--- config.mk ---
export PLATFORM = asap7
export DESIGN_NAME = jk_ff_monitor
export DESIGN_NICKNAME = d
export VERILOG_FILES = /design/src/rtl/jk_ff_monitor.sv
export SDC_FILE = /design/constraint.sdc
export NUM_CORES = 1
export LEC_CHECK = 0
export BUFFER_PORTS_ARGS = -buffer_cell BUFx2_ASAP7_75t_R
export CORE_MARGIN = 3
export CORE_UTILIZATION = 35
export CORNER = TC
export CTS_CLUSTER_SIZE = 8
export DETAILED_ROUTE_END_ITERATION = 10
export PLACE_DENSITY_LB_ADDON = 0.1
export SLEW_MARGIN = 20
export SYNTH_ARGS = -nofsm -noshare
export SYNTH_HDL_FRONTEND = slang
export SYNTH_SLANG_ARGS = --single-unit
--- constraint.sdc ---
# times in ps, capacitances in fF
create_clock -name clk -period 290 [get_ports clk]
set_input_delay 29 -clock clk [delete_from_list [all_inputs] [get_ports clk]]
set_output_delay 29 -clock clk [all_outputs]
set_load 2 [all_outputs]
--- src/rtl/jk_ff_monitor.sv ---
// jk_ff_monitor: passive checker for a JK flip-flop. It predicts the next Q
// from the observed Q and J/K, flags divergences (sticky and pulsed), and
// counts hold/set/reset/toggle events in saturating counters.
module jk_ff_monitor #(
  parameter int unsigned CNT_W = 8
) (
  input  logic             clk,
  input  logic             rst,
  input  logic             en,
  input  logic             clr,
  input  logic             j,
  input  logic             k,
  input  logic             q,
  output logic             armed,
  output logic             err,
  output logic             err_pulse,
  output logic [CNT_W-1:0] hold_cnt,
  output logic [CNT_W-1:0] set_cnt,
  output logic [CNT_W-1:0] reset_cnt,
  output logic [CNT_W-1:0] tgl_cnt,
  output logic [CNT_W-1:0] mis_cnt
);

  typedef enum logic [1:0] {
    IDLE  = 2'd0,
    ARMED = 2'd1,
    FAIL  = 2'd2
  } state_t;

  state_t state;
  logic   live;      // previous edge was enabled and not a clear
  logic   exp_q;     // predicted Q for the next edge
  logic   exp_next;
  logic   mismatch;

  function automatic logic [CNT_W-1:0] sat_inc(input logic [CNT_W-1:0] v);
    return (v == '1) ? v : v + CNT_W'(1);
  endfunction

  // Prediction from observed Q and the JK truth table; compare gating.
  always_comb begin
    exp_next = q;
    unique case ({j, k})
      2'b00: exp_next = q;
      2'b10: exp_next = 1'b1;
      2'b01: exp_next = 1'b0;
      2'b11: exp_next = ~q;
      default: exp_next = q;
    endcase
    mismatch = en & ~clr & armed & (q != exp_q);
    // FAIL keeps its state across a disabled edge, so armed is qualified by live
    armed    = live & (state != IDLE);
  end

  // State machine and expectation register.
  always_ff @(posedge clk or negedge rst) begin
    if (!rst) begin
      state <= IDLE;
      live  <= 1'b0;
      exp_q <= 1'b0;
    end else if (clr) begin
      state <= IDLE;
      live  <= 1'b0;
      exp_q <= 1'b0;
    end else if (!en) begin
      state <= (state == FAIL) ? FAIL : IDLE;
      live  <= 1'b0;
    end else begin
      live  <= 1'b1;
      exp_q <= exp_next;
      unique case (state)
        IDLE:    state <= ARMED;
        ARMED:   state <= mismatch ? FAIL : ARMED;
        FAIL:    state <= FAIL;
        default: state <= IDLE;
      endcase
    end
  end

  // Error flags and mismatch counter.
  always_ff @(posedge clk or negedge rst) begin
    if (!rst) begin
      err       <= 1'b0;
      err_pulse <= 1'b0;
      mis_cnt   <= '0;
    end else if (clr) begin
      err       <= 1'b0;
      err_pulse <= 1'b0;
      mis_cnt   <= '0;
    end else begin
      err_pulse <= mismatch;
      if (mismatch) begin
        err     <= 1'b1;
        mis_cnt <= sat_inc(mis_cnt);
      end
    end
  end

  // Event classification counters on every enabled edge.
  always_ff @(posedge clk or negedge rst) begin
    if (!rst) begin
      hold_cnt  <= '0;
      set_cnt   <= '0;
      reset_cnt <= '0;
      tgl_cnt   <= '0;
    end else if (clr) begin
      hold_cnt  <= '0;
      set_cnt   <= '0;
      reset_cnt <= '0;
      tgl_cnt   <= '0;
    end else if (en) begin
      unique case ({j, k})
        2'b00:   hold_cnt  <= sat_inc(hold_cnt);
        2'b10:   set_cnt   <= sat_inc(set_cnt);
        2'b01:   reset_cnt <= sat_inc(reset_cnt);
        2'b11:   tgl_cnt   <= sat_inc(tgl_cnt);
        default: hold_cnt  <= hold_cnt;
      endcase
    end
  end

endmodule

Yosys cells after proc, flatten, opt, wreduce, memory -nomap -nowiden
Cells that the tools add are included.
{ "totals": {"register_bits": 46, "latchBits": 0, "ramBits": 0, "mem_bits_ro": 0, "inputBits": 7, "out_inout_bits": 43, "elab_cells": 83, "memories": 0} }
{ "op_classes": {"n_addsub": 5, "n_mul": 0, "div_mod_pow": 0, "magnitude_cmp": 0, "eq_ne": 16, "shift": 0, "mux": 32, "n_bitwise": 6, "reduce_logical": 14} }
{ "ops": {"columns": ["op", "n"], "rows": [
  ["8-bit 2-to-1 mux", 19],
  ["8-bit by 1-bit adder with 8-bit output (second input constant)", 5],
  ["8-bit equality test (second input constant)", 5],
  ["2-bit nonzero test", 7],
  ["3-bit AND reduction", 4],
  ["2-bit inequality test (second input constant)", 5],
  ["2-bit 2-to-1 mux", 4],
  ["1-bit 2-to-1 mux", 7],
  ["2-bit equality test (second input constant)", 3],
  ["2-bit case mux with 3 select lines", 1],
  ["1-bit bitwise AND", 4],
  ["2-bit by 1-bit equality test with 1-bit output (second input constant)", 2],
  ["2-bit zero test", 2],
  ["1-bit case mux with 4 select lines", 1],
  ["1-bit NOT", 2],
  ["2-bit AND reduction", 1],
  ["1-bit inequality test", 1]
]} }

Logic depth before layout (Yosys ltp)
Gate-level depths: netlist of run 1.
{ "depth": {"depth_word": 8, "depth_mapped": 6, "ltp_nobuf": 5} }

Worst setup path before layout of run 1
Ideal clock, no wire load.
{ "synth_path": {"path_kind": "register to register", "start": "register mis_cnt[6]", "end": "register mis_cnt[4]", "setup_time_ps": 20.8, "arrival_time_ps": 223.4, "t_required_ps": 269.2, "slack_ps": 45.8, "path_stages_with_launch": 5, "path_buffers": 0, "synth_period_minus_slack_ps": 244.2, "path_cell_list": "DFFASRHQNx1 > OR5x1 > AND5x2 > NAND3x1 > AND3x1"} }
{ "synth_via": {"elab_chain_len": 3} }
{ "synth_lines": {"columns": ["item", "line_no", "text"], "rows": [
  ["from (decl)", "21", "output logic [CNT_W-1:0] mis_cnt"],
  ["from (signal assigned)", "94", "mis_cnt <= sat_inc(mis_cnt);"],
  ["8-bit equality test", "37", "return (v == '1) ? v : v + CNT_W'(1);"],
  ["2-bit inequality test (no source line)", null, null],
  ["2-bit AND reduction (no source line)", null, null]
]} }
No other way between the ends.
A chain may end at the register's enable or synchronous reset.

Worst setup path in the final report of run 1
{ "layout_path": {"start": "register mis_cnt[7]", "end": "register mis_cnt[4]"} }
Same word-level chain as after synthesis.

==> results.txt, run 1 <==
post-synthesis simple-gate area fraction = 26.1%
GRT Resource Usage Total = 4.00%
RSZ-0062 raised after global routing = false
final worst slack = 34.0 ps
overall die width = 16.4 um
main combinational cell family by area after synthesis = simple AND/OR/NAND/NOR gates
leading cell type in the layout, fill and taps excluded = BUFx2
post-synthesis adder-cell area fraction = 0%
Crit Reg-Reg Endpoint = mis_cnt[4]
DRT Pass-1 Iters = 4
Period Utilization, post-route = 88.3%
Bufs on Longest Clock Path = 2
highest clock rate = 3910 MHz
top post-synthesis cells by area = DFFASRHQNx1, INVx1, OR4x1, OR3x1, OA211x2
slew margin rel. = 32.0%
vias per cell = 6.40
Worst Path Buf+Inv = 0
first-pass GRT wire length = 1370 um
CTS tree = built
Synth top area share = 46.2%
crit path DAT = 296 ps
# rows = 37
LEAKAGE = 33.0 nW
multi-input logic area = 16.9 um2
post-synthesis cell area = 37.7 um2
htree depth = 2
area grow syn2layout = 21.6%
WL M2 = 341 um
VDD IR-drop max = 1.91 mV
WL final = 874 um
Clock Latency Late Sink = 57 ps
worst-margin pin slew = 218 ps
Placer Congestion = 0.510
core area = 103 um2
Hold Fails Final Rpt = 0
Final HPWL DP = 657 um
Setup crit end kind = register
via count = 2861
pre-CTS WS = 36.5 ps
setup TNS = 0 ps
Post-DP Area = 45.2 um2
critical path depth = 4
register area = 17.4 um2
final number of setup-violating endpoints = 0
M4 routed WL = 90 um
initial core utilization = 36.6%
Crit Path Category = reg2reg
Crit-path slowest cell = DFFASRHQNx1
clock skew = 5.86 ps
PD cells = 4930 nW/um2
Seq cells post-synth = 46
Avg WL per Cell = 1.96 um
syn_area_per_cell = 0.138 um2
Max FO, Critical Path = 8
Post-DRT Antenna Nets = 0
FF-to-FF setup slack = 34 ps
Final Max Slew Viols = 0
Antenna Cells = 0
DR WL M3 = 397 um
CTS root buffer = BUFx2
port bufs = 49
fin nets = 381
CP top delay family = simple AND/OR/NAND/NOR gates
Worst path max stage delay = 77 ps
Syn Inst Count = 273
total clock buffers created by CTS = 5
gr ovfl total = 0
share of layout cells above drive strength 1 = 28.7%
Period minus WS final = 256 ps
leading area contributor after synthesis = DFFASRHQNx1
compound-cell area share of the yosys netlist = 17.4%
finished layout cell area = 45.9 um2
clock slew at reported path FFs = 41 ps
clk sinks = 46
cell chain of the critical path = OR5x1, AND5x2, NAND3x1, AND3x1
Worst R2R Path Depth = 4
required time of the critical path = 330 ps
status = finished clean
Starting DRT DRC Count = 68
commonest cells after routing, fill and taps aside = BUFx2, INVx1, DFFASRHQNx1, TIEHIx1, OR3x1
xor and xnor area share after synthesis = 1.28%
Seq/Total Area, Yosys = 46.2%
fill cell count = 599
DIE HEIGHT = 16.4 um
MaxCap Viol Count = 0
setup bufs post-CTS = 0
FF-to-FF Start = mis_cnt[7]
drt drc = 0
worst hold path class = in2async
largest net degree at the start of global routing = 47
post-synthesis cell type count = 32
crit start category = register
die area = 268 um2
Synth Warn # = 1
vias in the first global route = 2581
Ports = 50
[synthesized netlist by cell type]
master and n:
OAI21x1 9, XOR2x2 1, AND4x1 3, AOI221x1 1
AOI211x1 5, BUFx4f 1, AO21x1 16, AND3x2 2
OR5x1 2, BUFx6f 2, NOR2x1 14, OA211x2 13
AND5x2 1, BUFx2 5, NAND2x1 11, AND5x1 5
BUFx3 3, XNOR2x2 2, AND3x1 15, INVx2 2
OR4x1 16, OR3x1 18, AOI21x1 6, DFFASRHQNx1 46
NOR3x1 1, OA21x2 7, TIEHIx1 1, OR2x2 7
AND2x2 5, NAND3x1 2, AO21x2 1, INVx1 50
[what timing repair did]
item,CTS,global route
hold buffers,2,0
gates resized for setup,0,0
endpoints found under the hold margin,1,0
[flip-flops by register name, summed over array words and instances (netlist names)]
name,cells
exp_q,1
state,2
reset_cnt,8
mis_cnt,8
set_cnt,8
err,1
err_pulse,1
hold_cnt,8
tgl_cnt,8
live,1
[how the worst max path moves through the flow]
stage | start | to | slack (ps)
after floorplan | mis_cnt[6] | mis_cnt[4] | 46
after global placement | mis_cnt[3] | mis_cnt[4] | 41
after detailed placement | mis_cnt[3] | mis_cnt[4] | 36
after CTS | mis_cnt[7] | mis_cnt[4] | 34
after global routing | mis_cnt[3] | mis_cnt[4] | 25
final | mis_cnt[7] | mis_cnt[4] | 34
[routing by layer]
| metal | up-vias | part of all wire, % | track usage [%] |
|---|---|---|---|
| M7 | - | 0 | 0 |
| M3 | 117 | 45 | 7.20 |
| M1 | 1086 | - | - |
| M4 | 32 | 10 | 2.39 |
| M2 | 1626 | 39 | 8.69 |
| M5 | 0 | 5.1 | 1.43 |
| M6 | 0 | 0 | 0 |
[report_power, final]
part           internal [mW]  total, mW  switching (mW)
clock                 0.0293     0.0870          0.0577
combinational        0.00947     0.0320          0.0225
sequential             0.105      0.107         0.00169
total                  0.144      0.226          0.0819
[layout make-up]
cell class,instances,area share (%)
clock buffers,6,1.18
inverters,52,5.02
multi-input cells,163,36.9
flip-flops and latches,46,38.0
well taps,74,4.71
tie cells,46,4.39
repair buffers,60,9.83
[stage by stage]
step	hold WS [ps]	instances	util (%)	total power, mW
2_1_floorplan	7.84	318	-	0.134
3_3_place_gp	50.1	439	43.8	0.143
3_5_place_dp	50.8	439	43.8	0.143
4_1_cts	6.76	447	44.5	0.230
5_1_grt	1.63	447	44.5	0.237
6_report	2.58	447	44.5	0.226
[kinds of logic (layout without fill, tap and decap cells)]
logic type      after synthesis  count (layout)
flops                        46              46
xor+xnor                      3               3
compound gates               58              58
other cells                   1              46
buf+inv                      63             118
simple gates                102             102
Power figures use the tool's default switching activity.
==> inputs of run 2 (changes only) <==
--- a/config.mk
+++ b/config.mk
@@ -6,7 +6,7 @@
 export NUM_CORES = 1
 export LEC_CHECK = 0
 export BUFFER_PORTS_ARGS = -buffer_cell BUFx2_ASAP7_75t_R
-export CORE_MARGIN = 3
+export CORE_MARGIN = 0.5
 export CORE_UTILIZATION = 35
 export CORNER = TC
 export CTS_CLUSTER_SIZE = 8
==> constraint.sdc (replaced) <==
# times in ps, capacitances in fF
create_clock -name clk -period 275 [get_ports clk]
set_input_delay 27.5 -clock clk [delete_from_list [all_inputs] [get_ports clk]]
set_output_delay 27.5 -clock clk [all_outputs]
set_load 2 [all_outputs]
==> results.txt, run 2 (synthesis gave the netlist of run 1 again) <==
Starting DRT DRC Count = 82 (+21%)
vias per cell = 6.14 (-4.1%)
final number of setup-violating endpoints = 0 (unchanged)
CTS tree = built
CTS root buffer = BUFx2
htree depth = 2 (unchanged)
port bufs = 49 (unchanged)
status = finished clean
gr ovfl total = 0 (unchanged)
Antenna Cells = 0 (unchanged)
VDD IR-drop max = 2.46 mV (+29%)
core area = 106 um2 (+2.7%)
Worst R2R Path Depth = 5 (+1)
CP top delay family = compound AO/OA/AOI/OAI gates
Final Max Slew Viols = 0 (unchanged)
Period minus WS final = 249 ps (-7.45 ps)
WL final = 760 um (-13%)
area grow syn2layout = 24.7%
slew margin rel. = 33.7% (+1.7 points)
DR WL M3 = 367 um (-7.6%)
finished layout cell area = 47.0 um2 (+2.6%)
initial core utilization = 35.6% (-0.96 points)
Layout Cells excl Fill = 461 (+3.1%)
overall die width = 11.4 um (-31%)
clock skew = 5.45 ps (-0.410 ps)
DRT Pass-1 Iters = 2 (-2)
DIE HEIGHT = 11.4 um (-31%)
Finished Core Util = 44.5% (about the same)
M4 routed WL = 43 um (-52%)
vias in the first global route = 2708 (+4.9%)
worst hold path class = in2async
cell chain of the critical path = AO21x1, OR4x1, INVx2, AO21x1, OA211x2
Final HPWL DP = 547 um (-17%)
Post-DRT Antenna Nets = 0 (unchanged)
clk sinks = 46 (unchanged)
required time of the critical path = 317 ps (-13 ps)
Worst Path Buf+Inv = 1 (+1)
# rows = 38 (+2.7%)
worst-margin pin slew = 212 ps (-5.44 ps)
FF-to-FF setup slack = 26 ps (-8 ps)
WL M2 = 322 um (-5.6%)
crit start category = register
clock slew at reported path FFs = 41 ps (about the same)
Post-DP Area = 46.0 um2 (+1.9%)
setup TNS = 0 ps (unchanged)
Crit-path slowest cell = DFFASRHQNx1
critical path depth = 5 (+1)
crit path DAT = 290 ps (-5 ps)
Placer Congestion = 0.507 (-0.53%)
LEAKAGE = 35.2 nW (+6.4%)
CP most frequent cell = AO21x1
share of layout cells above drive strength 1 = 30.9% (+2.2 points)
via count = 2830 (-1.1%)
first-pass GRT wire length = 1230 um (-10%)
setup bufs post-CTS = 0 (unchanged)
largest net degree at the start of global routing = 47 (unchanged)
RSZ-0062 raised after global routing = false
PD cells = 5520 nW/um2 (+12%)
Max FO, Critical Path = 5 (-3)
commonest cells after routing, fill and taps aside = BUFx2, INVx1, DFFASRHQNx1, TIEHIx1
leading cell type in the layout, fill and taps excluded = BUFx2
final hold slack = 7.49 ps (+4.91 ps)
Placed Cells = 450 (+2.5%)
Ports = 50 (unchanged)
fin nets = 391 (+2.6%)
Period Utilization, post-route = 90.4% (+2.1 points)
die area = 130 um2 (-52%)
MaxCap Viol Count = 0 (unchanged)
Clock Latency Late Sink = 57 ps (about the same)
Worst path max stage delay = 76 ps (about the same)
Setup crit end kind = register
GRT Resource Usage Total = 7.57% (+3.6 points)
Hold Fails Final Rpt = 0 (unchanged)
Avg WL per Cell = 1.65 um (-16%)
total clock buffers created by CTS = 5 (unchanged)
highest clock rate = 4020 MHz (+3.0%)
drt drc = 0 (unchanged)
Crit Path Category = reg2reg
Bufs on Longest Clock Path = 2 (unchanged)
==> run 2: changes by cell type in the layout (fill, tap and decap cells not counted) <==
| cell | change |
|---|---|
| BUFx10 | +1 |
| BUFx3 | +9 |
| BUFx2 | +2 |
==> run 2: layout make-up <==
type | count | area, um2
Clock buffer | 8 | 0.816
Fill cell | 626 | 58.8
Inverter | 52 | 2.30
Multi-Input combinational cell | 163 | 16.9
Sequential cell | 46 | 17.4
Tap cell | 76 | 2.22
Tie cell | 46 | 2.01
Timing Repair Buffer | 70 | 5.37
==> run 2: worst paths after layout <==
kind                                 start      endpoint
worst min register to register  tgl_cnt[7]    tgl_cnt[7]
worst min-delay path                   rst  reset_cnt[3]
max in group asynchronous              rst    set_cnt[0]
worst max-delay path              state[1]    mis_cnt[1]
min in group clk                       clr    mis_cnt[2]
worst max register to register    state[1]    mis_cnt[1]
==> run 2: repair_timing <==
| item | 4_1_cts | 5_1_grt |
|---|---|---|
| hold buffers | 3 | 0 |
| endpoints found under the hold margin | 3 | 0 |
| gates resized for setup | 0 | 0 |
==> run 2: per-layer routing <==
metal	vias to the layer above	part of all wire, %	track usage (%)
M1	1108	-	-
M2	1579	42	17.8
M3	110	48	14.8
M4	33	5.7	2.08
M5	0	3.6	2.51
M6	0	0	0
M7	-	0	0
==> run 2: power breakdown <==
part / switching [mW] / internal (mW)
combinational: 0.0239 / 0.0107
sequential: 0.00173 / 0.111
clock: 0.0631 / 0.0494
==> run 2: metrics by stage <==
| step | total power, mW | worst slack, ps |
|---|---|---|
| 6_report | 0.260 | 26.5 |
| 5_1_grt | 0.270 | 19.6 |
| 4_1_cts | 0.263 | 25.6 |
| 3_5_place_dp | 0.151 | 28.3 |
| 3_3_place_gp | 0.151 | 31.3 |
| 2_1_floorplan | 0.141 | 30.8 |
==> inputs of run 3 (changes only) <==
--- a/config.mk
+++ b/config.mk
@@ -5,7 +5,10 @@
 export SDC_FILE = /design/constraint.sdc
 export NUM_CORES = 1
 export LEC_CHECK = 0
+export ABC_AREA = 1
 export BUFFER_PORTS_ARGS = -buffer_cell BUFx2_ASAP7_75t_R
+export CELL_PAD_IN_SITES_DETAIL_PLACEMENT = 1
+export CELL_PAD_IN_SITES_GLOBAL_PLACEMENT = 2
 export CORE_MARGIN = 0.5
 export CORE_UTILIZATION = 35
 export CORNER = TC
==> results.txt, run 3 <==
most numerous cell in the Yosys netlist = INVx1
Placer Congestion = 0.496 (-2.2%)
core area = 119 um2 (+12%)
MaxCap Viol Count = 0 (unchanged)
top post-synthesis cells by area = DFFASRHQNx1, AOI21x1, NOR2x1, OAI21x1, INVx1
setup bufs post-CTS = 0 (unchanged)
LEAKAGE = 35.3 nW (+0.33%)
cell chain of the critical path = NOR2x1, NAND2x1, NOR2x1, AOI21x1, OAI21x1, AOI21x1
crit path DAT = 293 ps (+3 ps)
total clock buffers created by CTS = 5 (unchanged)
RSZ-0062 raised after global routing = false
largest net degree at the start of global routing = 47 (unchanged)
die area = 146 um2 (+13%)
CTS root buffer = BUFx4
Worst path max stage delay = 70 ps (-6 ps)
Period minus WS final = 253 ps (+4.91 ps)
initial core utilization = 36.1% (+0.50 points)
Starting DRT DRC Count = 33 (-60%)
Crit-path slowest cell = DFFASRHQNx1
worst hold path class = in2reg
WL final = 781 um (+2.8%)
Setup crit end kind = register
syn_area_per_cell = 0.132 um2 (-4.5%)
highest clock rate = 3950 MHz (-1.9%)
port bufs = 49 (unchanged)
final worst slack = 21.6 ps (-4.91 ps)
gr ovfl total = 0 (unchanged)
fin nets = 433 (+11%)
Max FO, Critical Path = 12 (+7)
clock slew at reported path FFs = 27 ps (-15 ps)
via count = 2905 (+2.7%)
finished layout cell area = 51.7 um2 (+9.9%)
Worst Path Buf+Inv = 0 (-1)
Finished Core Util = 43.5% (-0.99 points)
share of layout cells above drive strength 1 = 22.5% (-8.4 points)
Seq cells post-synth = 46 (unchanged)
worst-margin pin slew = 214 ps (+1.50 ps)
clock skew = 3.02 ps (-2.44 ps)
post-synthesis cell area = 43.0 um2 (+14%)
leading area contributor after synthesis = DFFASRHQNx1
post-synthesis cell type count = 23 (-28%)
Crit Path Category = reg2reg
Hold Fails Final Rpt = 0 (unchanged)
vias per cell = 5.73 (-6.7%)
drt drc = 0 (unchanged)
Post-DP Area = 50.6 um2 (+10%)
Ports = 50 (unchanged)
leading cell type in the layout, fill and taps excluded = INVx1
VDD IR-drop max = 2.32 mV (-5.5%)
GRT Resource Usage Total = 7.13% (-0.44 points)
Antenna Cells = 0 (unchanged)
PD cells = 5490 nW/um2 (-0.56%)
Seq/Total Area, Yosys = 40.6% (-5.7 points)
overall die width = 12.1 um (+6.2%)
required time of the critical path = 315 ps (-2 ps)
area grow syn2layout = 20.3%
Synth Warn # = 1 (unchanged)
Final Max Slew Viols = 0 (unchanged)
first-pass GRT wire length = 1370 um (+11%)
# rows = 40 (+5.3%)
ys async rst share = 100% (unchanged)
Commonest cells post-synth = INVx1, NOR2x1, DFFASRHQNx1, AOI21x1, OAI21x1
setup TNS = 0 ps (unchanged)
Period Utilization, post-route = 92.2% (+1.8 points)
crit start category = register
Syn Inst Count = 326 (+19%)
Synth top area share = 40.6% (-5.7 points)
CP top delay family = compound AO/OA/AOI/OAI gates
pre-CTS WS = 20.3 ps (-7.93 ps)
Final HPWL DP = 599 um (+9.5%)
DIE HEIGHT = 12.1 um (+6.2%)
ys flop type = DFFASRHQNx1
commonest cells after routing, fill and taps aside = INVx1, NOR2x1, BUFx2
clk sinks = 46 (unchanged)
CTS tree = built
status = finished clean
Post-DRT Antenna Nets = 0 (unchanged)
final number of setup-violating endpoints = 0 (unchanged)
DRT Pass-1 Iters = 2 (unchanged)
htree depth = 2 (unchanged)
post-cts sizing count = 0 (unchanged)
Avg WL per Cell = 1.54 um (-6.6%)
Clock Latency Late Sink = 58 ps (about the same)
slew margin rel. = 33.3% (-0.47 points)
vias in the first global route = 2971 (+9.7%)
Bufs on Longest Clock Path = 2 (unchanged)
run 3: cells by family (layout without fill, tap and decap cells):
group | count (synthesis) | after routing | synth area share, %
simple gates | 112 | 112 | 26.4
compound gates | 94 | 94 | 23.9
buf+inv | 72 | 128 | 8.61
flops | 46 | 46 | 40.6
other cells | 1 | 46 | 0.102
xor+xnor | 1 | 1 | 0.373
run 3: cell type report:
type                            count  area (um2)
Timing Repair Buffer               57        4.24
Clock buffer                        8       0.962
Inverter                           63        2.92
Fill cell                         818        67.3
Sequential cell                    46        17.4
Tap cell                           80        2.33
Tie cell                           46        2.01
Multi-Input combinational cell    207        21.8
run 3: worst reg2reg max path, stage delays in order (launching register included):
cell and delay (ps):
DFFASRHQNx1 70, NOR2x1 24, NAND2x1 28, NOR2x1 18, AOI21x1 54, OAI21x1 24, AOI21x1 17
run 3: timing repair:
action,in CTS,in global routing
endpoints found under the setup margin,0,0
hold buffers,2,0
endpoints found under the hold margin,3,0
run 3: path summary, 6_finish.rpt:
kind                              from      endpoint  slack, ps  cells past startpoint
setup / recovery            tgl_cnt[4]    tgl_cnt[0]         22                      6
hold / removal                       q         exp_q          3                      3
hold reg to reg            hold_cnt[7]   hold_cnt[7]         65                      1
max in group asynchronous          rst  reset_cnt[4]        225                      1
min in group asynchronous          rst    mis_cnt[3]          8                      1
setup reg to reg            tgl_cnt[4]    tgl_cnt[0]         22                      6
run 3: routing by layer:
metal  vias to the layer above  global-route usage [%]  share of wire (%)  wire length (um)
M1                        1171                       -                  -                 -
M2                        1614                    17.1                 43               337
M3                          88                    13.8                 49               379
M4                          32                    2.22                5.2                41
M5                           0                    1.98                2.8                22
M6                           0                       0                  0                 0
M7                           -                       0                  0                 0
run 3: power by group:
part	switching, mW	total [mW]	internal (mW)
logic	0.0299	0.0411	0.0112
registers	0.00201	0.113	0.111
clock network	0.0654	0.129	0.0639
run 3: through the flow:
step                hold slack, ps  power, mW  instances
global placement              59.6      0.158        497
finish                        3.41      0.284        507
global route                 0.661      0.297        507
floorplan                     6.34      0.149        371
CTS                           2.57      0.288        507
detailed placement            59.6      0.158        497
